**src/rtl/direction_encoder_if.sv**
```systemverilog
// direction_encoder_if: raw buttons and step strobe in; committed direction, change pulse and pending flag out.
// master drives btn_r/btn_l/btn_u/btn_d/tick and reads dir/dir_changed/pending; slave is the encoder side.
interface direction_encoder_if;
    logic       btn_r;
    logic       btn_l;
    logic       btn_u;
    logic       btn_d;
    logic       tick;
    logic [2:0] dir;
    logic       dir_changed;
    logic       pending;
    modport master (output btn_r, btn_l, btn_u, btn_d, tick, input dir, dir_changed, pending);
    modport slave (input btn_r, btn_l, btn_u, btn_d, tick, output dir, dir_changed, pending);
endinterface

```
**src/rtl/direction_encoder.sv**
```systemverilog
// direction_encoder: synchronizes and debounces four buttons, captures one press and commits it as the snake direction on tick.
// Ports: clk, rst_n (async active-low), bus (slave: btn_r/l/u/d, tick in; dir, dir_changed, pending out).
// Optional DIR_REVERSE_LOCK_EN rejects 180-degree reversals at commit.
module direction_encoder #(
    parameter int DEB_CYCLES = 16
) (
    input  logic                 clk,
    input  logic                 rst_n,
    direction_encoder_if.slave   bus
);
    localparam int CW = $clog2(DEB_CYCLES + 1);
    typedef enum logic {IDLE, PEND} state_t;
    // bit index equals the direction code: 0 right, 1 left, 2 up, 3 down
    logic [3:0]         raw;
    logic [3:0]         s1_q, s_q, db_q, db_d, db_dly_q, press;
    logic [3:0][CW-1:0] cnt_q, cnt_d;
    state_t             state_q, state_d;
    logic [1:0]         pend_q, pend_d, press_code;
    logic [2:0]         dir_q, dir_d;
    logic               chg_q, single, commit_en, opposite, lock_blk, upd;
    assign raw = {bus.btn_d, bus.btn_u, bus.btn_l, bus.btn_r};
    always_comb begin
        db_d  = db_q;
        cnt_d = '0;
        for (int i = 0; i < 4; i++) begin
            if (s_q[i] != db_q[i]) begin
                if (cnt_q[i] == CW'(DEB_CYCLES - 1)) db_d[i] = s_q[i];
                else cnt_d[i] = cnt_q[i] + 1'b1;
            end
        end
    end
    assign press      = db_q & ~db_dly_q;
    assign single     = (press != 4'd0) && ((press & (press - 4'd1)) == 4'd0);
    assign press_code = press[3] ? 2'd3 : press[2] ? 2'd2 : press[1] ? 2'd1 : 2'd0;
    assign commit_en  = bus.tick && (state_q == PEND);
    // opposite pairs share bit 1 and differ in bit 0
    assign opposite   = (pend_q[1] == dir_q[1]) && (pend_q[0] != dir_q[0]);
`ifdef DIR_REVERSE_LOCK_EN
    assign lock_blk   = opposite;
`else
    assign lock_blk   = 1'b0;
`endif
    assign upd        = commit_en && (pend_q != dir_q[1:0]) && !lock_blk;
    always_comb begin
        state_d = single ? PEND : commit_en ? IDLE : state_q;
        pend_d  = single ? press_code : pend_q;
        dir_d   = upd ? {1'b0, pend_q} : dir_q;
    end
    always_ff @(posedge clk or negedge rst_n) begin
        if (!rst_n) begin
            s1_q     <= '0;
            s_q      <= '0;
            db_q     <= '0;
            db_dly_q <= '0;
            cnt_q    <= '0;
            state_q  <= IDLE;
            pend_q   <= '0;
            dir_q    <= '0;
            chg_q    <= 1'b0;
        end else begin
            s1_q     <= raw;
            s_q      <= s1_q;
            db_q     <= db_d;
            db_dly_q <= db_q;
            cnt_q    <= cnt_d;
            state_q  <= state_d;
            pend_q   <= pend_d;
            dir_q    <= dir_d;
            chg_q    <= upd;
        end
    end
    assign bus.dir         = dir_q;
    assign bus.dir_changed = chg_q;
    assign bus.pending     = (state_q == PEND);
endmodule

```
**src/flat_wrapper.sv**
```systemverilog
// flat-port wrapper written by rule: the top's interface ports become plain ports
module direction_encoder_flat 
#(
    parameter int DEB_CYCLES = 16
)
  (clk, rst_n, bus_btn_r, bus_btn_l, bus_btn_u, bus_btn_d, bus_tick, bus_dir, bus_dir_changed, bus_pending);
  direction_encoder_if bus_i ();
  input  logic clk;
  input  logic rst_n;
  input wire logic [$bits(bus_i.btn_r)-1:0] bus_btn_r;
  input wire logic [$bits(bus_i.btn_l)-1:0] bus_btn_l;
  input wire logic [$bits(bus_i.btn_u)-1:0] bus_btn_u;
  input wire logic [$bits(bus_i.btn_d)-1:0] bus_btn_d;
  input wire logic [$bits(bus_i.tick)-1:0] bus_tick;
  output wire logic [$bits(bus_i.dir)-1:0] bus_dir;
  output wire logic [$bits(bus_i.dir_changed)-1:0] bus_dir_changed;
  output wire logic [$bits(bus_i.pending)-1:0] bus_pending;
  assign bus_i.btn_r = bus_btn_r;
  assign bus_i.btn_l = bus_btn_l;
  assign bus_i.btn_u = bus_btn_u;
  assign bus_i.btn_d = bus_btn_d;
  assign bus_i.tick = bus_tick;
  assign bus_dir = bus_i.dir;
  assign bus_dir_changed = bus_i.dir_changed;
  assign bus_pending = bus_i.pending;
  direction_encoder #(.DEB_CYCLES(DEB_CYCLES)) u_core (.clk(clk), .rst_n(rst_n), .bus(bus_i));
endmodule
```
**config.mk**
```make
export PLATFORM = ihp-sg13g2
export DESIGN_NAME = direction_encoder_flat
export DESIGN_NICKNAME = d
export VERILOG_FILES = /design/src/rtl/direction_encoder_if.sv /design/src/rtl/direction_encoder.sv /design/src/flat_wrapper.sv
export SDC_FILE = /design/constraint.sdc
export NUM_CORES = 1
export LEC_CHECK = 0
export ABC_CLOCK_PERIOD_IN_PS = 900
export BUFFER_PORTS_ARGS = -buffer_cell sg13g2_buf_2
export CORE_MARGIN = 22
export CORE_UTILIZATION = 40
export CTS_BUF_LIST = sg13g2_buf_4 sg13g2_buf_8 sg13g2_buf_16
export CTS_CLUSTER_DIAMETER = 120
export CTS_CLUSTER_SIZE = 8
export DETAILED_ROUTE_END_ITERATION = 10
export PLACE_DENSITY = 0.63
export SETUP_SLACK_MARGIN = 0.5
export SLEW_MARGIN = 20
export SYNTH_ARGS = -nofsm -noshare
export SYNTH_HDL_FRONTEND = slang
export SYNTH_SLANG_ARGS = --single-unit
```
**constraint.sdc**
```tcl
create_clock -name clk -period 0.9 [get_ports clk]
set_clock_uncertainty 0.1 [all_clocks]
set_input_delay 0.09 -clock clk [delete_from_list [all_inputs] [get_ports clk]]
set_output_delay 0.09 -clock clk [all_outputs]
set_load 0.01 [all_outputs]
```
==> results of run 1 <==
-- report_power, final --
group	internal, mW	switching, mW	total, mW
combinational	0.165	0.103	0.268
clock	0.387	0.421	0.808
sequential	2.60	0.0307	2.63
-- timing repair --
item / 4_1_cts / 5_1_grt
pin swaps: 27 / 20
endpoints found under the setup margin: 62 / 38
gates resized for setup: 40 / 23
setup buffers: 47 / 7
endpoints found under the hold margin: 7 / 7
-- state kept, by name, indices dropped and copies added, names as in the netlist --
name                    count
u_core.s1_q                 4
u_core.bus.dir              2
u_core.bus.dir_changed      1
u_core.bus.pending          1
u_core.pend_q               2
u_core.db_q                 4
u_core.cnt_q               20
u_core.s_q                  4
u_core.db_dly_q             4
-- cells in the mapped netlist (all sizes together) --
cell    count  area (sq um)
a21o        2          25.4
a21oi       4          36.3
a221oi      1          14.5
a22oi       2          21.7
and2        4          36.3
buf         1          7.26
dfrbpq     42          2060
inv         1          5.44
mux2        6           111
nand2       6          43.5
nand2b      3          32.7
nand3       5          45.4
nand4       4          43.5
nor2       25           181
nor2b       8          83.5
nor3        1          9.07
o21ai       3          27.2
tielo       1          7.26
xnor2      11           160
xor2        8           116
-- worst paths after layout --
| check | start | to | cells past startpoint | slack (ns) |
|---|---|---|---|---|
| worst max-delay path | u_core.db_q[0] | u_core.pend_q[1] | 4 | -0.01 |
| worst min register to register | u_core.s1_q[0] | u_core.s_q[0] | 0 | 0.10 |
| worst min-delay path | bus_btn_u | u_core.s1_q[2] | 1 | -0.15 |
| worst max register to register | u_core.db_q[0] | u_core.pend_q[1] | 4 | -0.01 |
| max in group asynchronous | rst_n | u_core.s_q[0] | 2 | 0.53 |
| min in group asynchronous | rst_n | u_core.s1_q[3] | 1 | -0.02 |
-- cells by family after synthesis --
| logic type | after synthesis | share of synthesized area, % |
|---|---|---|
| compound gates | 12 | 4.08 |
| xor+xnor | 19 | 9.00 |
| buf+inv | 2 | 0.414 |
| flops | 42 | 67.1 |
| mux | 6 | 3.61 |
| other cells | 1 | 0.237 |
| simple gates | 56 | 15.5 |
-- stage by stage --
step	hold WS (ns)	instances	power, mW	worst slack [ns]	TNS [ns]
floorplan	0.0222	138	2.71	0.0897	0
global placement	0.0812	155	2.76	0.0571	0
detailed placement	0.0812	155	2.77	0.0285	0
CTS	-0.166	217	3.71	0.0499	0
global route	-0.181	224	3.83	-0.0449	-0.123
finish	-0.153	224	3.70	-0.00992	-0.00992
-- final cells by class --
class,instances,share of cell area (%)
inverters,1,0.127
clock buffers,9,3.05
tie cells,1,0.169
multi-input cells,93,25.0
flip-flops and latches,42,49.1
clock inverters,6,0.762
repair buffers,72,21.8
-- per-layer routing --
metal | GRT usage [%] | routed length [um] | up-vias
Metal1 | - | - | 663
Metal2 | 11.0 | 2890 | 515
Metal3 | 5.82 | 1790 | 21
Metal4 | 0.242 | 128 | 0
Metal5 | 0 | 0 | -
==> results.md, run 1 <==
- Result of the run: finished, violations left
- Violated checks: negative hold slack, negative setup slack
- Synth Instances: 138
- CTS buffer count: 9
- Number of inserted diodes: 0
- Synth-to-layout area growth: 39.8%
- Total area of multi-input combinational cells: 1070 sq um
- Maximum clock rate: 1.10 GHz
- Routed via count: 1199
- Kind of path behind the tightest hold check: in -> reg
- Die height: 132 um
- Tightest hold margin: -0.153 ns
- Synthesized Nets: 145
- WL final: 4.81 mm
- Required time at the worst-slack endpoint: 0.89 ns
- Count of port buffers added during placement: 10
- Detailed-placement wirelength estimate: 2.63 mm
- Crit path capture type: register
- Worst slew margin: 92.2%
- Routed wirelength normalized by instance count: 21.5 um
- RSZ-0062 raised after global routing: true
- Max-cap check violation count: 0
- Clock sink count: 42
- Final setup slack of the worst path: -0.00992 ns
- Setup Crit Path Kind: reg -> reg
- Global-route wire length before repair: 7.62 mm
- Leftover overflow at the end of global routing: 0
- Final core utilization: 59.0%
- Clock transition at the registers of the reported paths: 0.04 ns
- Die X: 132 um
- Cell family with the largest share of critical-path delay: compound AO/OA/AOI/OAI gates
- Number of tap cells added at floorplan: 0
- Synthesized flop and latch total: 42
- Initial cell density of the core: 42.2%
- Clock Latency Late Sink: 0.23 ns
- Via count of the first global-routing pass: 1251
- Cell variety after synth: 23
- Critical Path AT: 0.90 ns
- Number of antenna-violating nets in the routed design: 0
- Final count of hold timing violations: 7
- Area of the core: 7260 sq um
- TritonRoute pass-1 iters: 4
- Sort of element at the start of the critical path: register
- First-iteration detailed-routing DRC count: 36
- Most common cell after layout, fill and taps aside: buf_1
- Sequential area share after synthesis: 67.1%
- Largest stage delay, worst path: 0.19 ns
- Clock period minus worst slack: 0.910 ns
- Maximum number of pins on one net before global-route repair: 9
- Largest driver fanout on the critical path: 5
- All-Layer GR Usage: 4.10%
- Count of warnings emitted by yosys: 1
- Slew at the pin closest to its max-slew limit: 0.197 ns
- Die Area: 17300 sq um
- Sum of buffers and inverters on the critical path: 1
- Row Count: 22
- H-tree lvl count: 3
- Cells traversed along the worst timing path: nor2b_2 > buf_1 > o21ai_1 > a221oi_1
- Max-fanout violation count: 0
- Register Area: 2100 sq um
- Fill cell total of the finished layout: 347
- Final #Nets: 227
- Ratio of cells with drive above 1 in the final layout: 45.1%
- Power per cell area: 864 nW/um^2
- Synthesized area: 3060 sq um
- Maximum count of clock buffers along a single path: 2
- Area of all placed cells without fillers: 4290 sq um
- Antenna violations before repair: 0
- Io pins: 12
- Per-cell via count in the routed design: 5.35
- Lkg Pwr: 226 nW
- Mapped Avg Cell Area: 22.2 sq um
- TritonCTS clock tree: done
- Commonest non-fill, non-tap cells in the layout: 31 x buf_1, 25 x dfrbpq_2, 23 x buf_8, 17 x buf_2, 17 x dfrbpq_1
- Worst vdd rail ir drop: 5.93 mV
- Setup-violating endpoint count in the final report: 1
- Routability cong.: 0.482
- Final period utilization: 101%
- DP Area: 3290 sq um
- Pins over their slew limit: 0
- CTS Root Buffer Type: buf_4
- Post-route DRC violation count: 0
- Critical-path top delay cell: dfrbpq_2
No activity file was read; power rests on OpenSTA's default activity.
==> run 2, diff against run 1 <==
Settings changed: ABC_CLOCK_PERIOD_IN_PS 900 to 1150.
Clock period 0.9 ns to 1.15 ns, I/O delays scaled along.
==> results.md, run 2 (same netlist as run 1, synthesis figures left out) <==
- Initial cell density of the core: 42.2%
- Power per cell area: 704 nW/um^2
- Leftover overflow at the end of global routing: 0
- Per-cell via count in the routed design: 5.62
- Setup-violating endpoint count in the final report: 0
- Setup TNS: 0 ns
- Slew at the pin closest to its max-slew limit: 0.222 ns
- Final count of hold timing violations: 1
- CTS Root Buffer Type: buf_4
- Clock Latency Late Sink: 0.23 ns
- Area of the core: 7260 sq um
- Number of cells on the worst reg-to-reg path: 3
- First-iteration detailed-routing DRC count: 47
- Detailed-placement wirelength estimate: 2.72 mm
- CTS buffer count: 9
- Die height: 132 um
- Total of hold buffers inserted after clock tree synthesis: 4
- Final setup slack of the worst path: 0.259 ns
- Max-cap check violation count: 0
- Pins over their slew limit: 0
- All-Layer GR Usage: 3.86%
- Antenna violations before repair: 0
- Synth-to-layout area growth: 32.6%
- Reg-to-reg critical path startpoint: u_core.cnt_q[8]
- Required time at the worst-slack endpoint: 1.16 ns
- Cell depth of the worst setup path: 3
- Clock sink count: 42
- TritonRoute pass-1 iters: 4
- Number of antenna-violating nets in the routed design: 0
- Largest driver fanout on the critical path: 2
- Setup Crit Path Kind: reg -> reg
- Die Area: 17300 sq um
- Count of port buffers added during placement: 10
- Commonest non-fill, non-tap cells in the layout: 23 x buf_1, 23 x dfrbpq_2, 19 x buf_2, 19 x dfrbpq_1, 18 x nor2_1
- Post-route DRC violation count: 0
- Routed via count: 1197
- Reg2Reg Capture Point: u_core.db_q[1]
- RSZ-0062 raised after global routing: true
- DP Area: 3230 sq um
- WL final: 4.51 mm
- Maximum count of clock buffers along a single path: 2
- Cells traversed along the worst timing path: nand4_1 > nor2_1 > mux2_1
- Area of all placed cells without fillers: 4060 sq um
- Die X: 132 um
- Hold depth: 3
- Crit path capture type: register
- Worst vdd rail ir drop: 3.47 mV
- Maximum clock rate: 1.12 GHz
- Kind of path behind the tightest hold check: in -> reg
- H-tree lvl count: 3
- Result of the run: finished, violations left
- TritonCTS clock tree: done
- Largest stage delay, worst path: 0.19 ns
- Final #Nets: 216
- Most flop-heavy register: u_core.cnt_q
- Ratio of cells with drive above 1 in the final layout: 39.9%
- Number of tap cells added at floorplan: 0
- Io pins: 12
- Critical Path Start: u_core.cnt_q[8]
- Max-fanout violation count: 0
- Cell family with the largest share of critical-path delay: simple AND/OR/NAND/NOR gates
- Maximum number of pins on one net before global-route repair: 9
- Sort of element at the start of the critical path: register
- Worst slew margin: 91.1%
- Lkg Pwr: 231 nW
- Routability cong.: 0.490
- Tightest hold margin: -0.0227 ns
- Sum of buffers and inverters on the critical path: 0
- Critical Path Sink: u_core.db_q[1]
- Clock period minus worst slack: 0.891 ns
- Critical-path top delay cell: dfrbpq_2
- Clock transition at the registers of the reported paths: 0.04 ns
- Final period utilization: 77.5%
- Place WS: 0.283 ns
- Violated checks: negative hold slack
- Slack of the worst reg-to-reg path: 0.26 ns
- Via count of the first global-routing pass: 1233
- Critical Path AT: 0.90 ns
- Number of inserted diodes: 0
- Routed wirelength normalized by instance count: 21.2 um
- Row Count: 22
- Flip-flop count of the largest register after layout: 20
- Global-route wire length before repair: 7.31 mm
[run 2: cell count changes in the layout (fill, tap and decap cells not counted), sizes merged]
cell	delta
buf	-15
dlygate4sd3	+4
[run 2: layout make-up]
type                    instances  area, sq um
fillers                       379         3200
inverters                       1         5.44
multi-input cells              93         1040
tie cells                       1         7.26
repair buffers                 61          749
flip-flops and latches         42         2100
clock inverters                 6         32.7
clock buffers                   9          131
[run 2: worst min path at each step]
stage                        start                endpoint  slack (ns)
finish                    bus_tick  u_core.bus.dir_changed       -0.02
global route              bus_tick  u_core.bus.dir_changed       -0.04
CTS                       bus_tick  u_core.bus.dir_changed       -0.04
detailed placement  u_core.s1_q[1]           u_core.s_q[1]        0.08
global placement    u_core.s1_q[3]           u_core.s_q[3]        0.08
floorplan                bus_btn_r          u_core.s1_q[0]        0.05
[run 2: per-layer routing]
metal   GRT usage (%)  wire length [um]  vias up
Metal2           10.6              2660      525
Metal5              0                 7        -
Metal3           5.46              1750       31
Metal4              0                93        2
Metal1              -                 -      639
[run 2: power by group]
group / internal, mW / switching (mW)
Combinational: 0.101 / 0.0725
Sequential: 2.03 / 0.0223
Clock: 0.303 / 0.331
Total: 2.43 / 0.426
[run 2: per-stage QoR]
step	utilization [%]	instances	hold WS (ns)	power, mW
6_report	55.9	213	-0.0227	2.86
3_5_place_dp	44.5	153	0.0842	2.16
4_1_cts	53.6	205	-0.0350	2.87
2_1_floorplan	-	138	0.0472	2.11
5_1_grt	55.9	213	-0.0443	2.96
3_3_place_gp	44.5	153	0.0840	2.15
[run 2: worst reg2reg max path, stage delays in order (launching register included)]
cell and delay (ns):
dfrbpq_2 0.19, nand4_1 0.19, nor2_1 0.12, mux2_1 0.17
[run 2: repair_timing]
action | 4_1_cts | 5_1_grt
setup buffers | 33 | 8
setup endpoints to repair | 34 | 34
gates resized for setup | 28 | 22
pin swaps | 25 | 19
hold endpoints to repair | 5 | 1
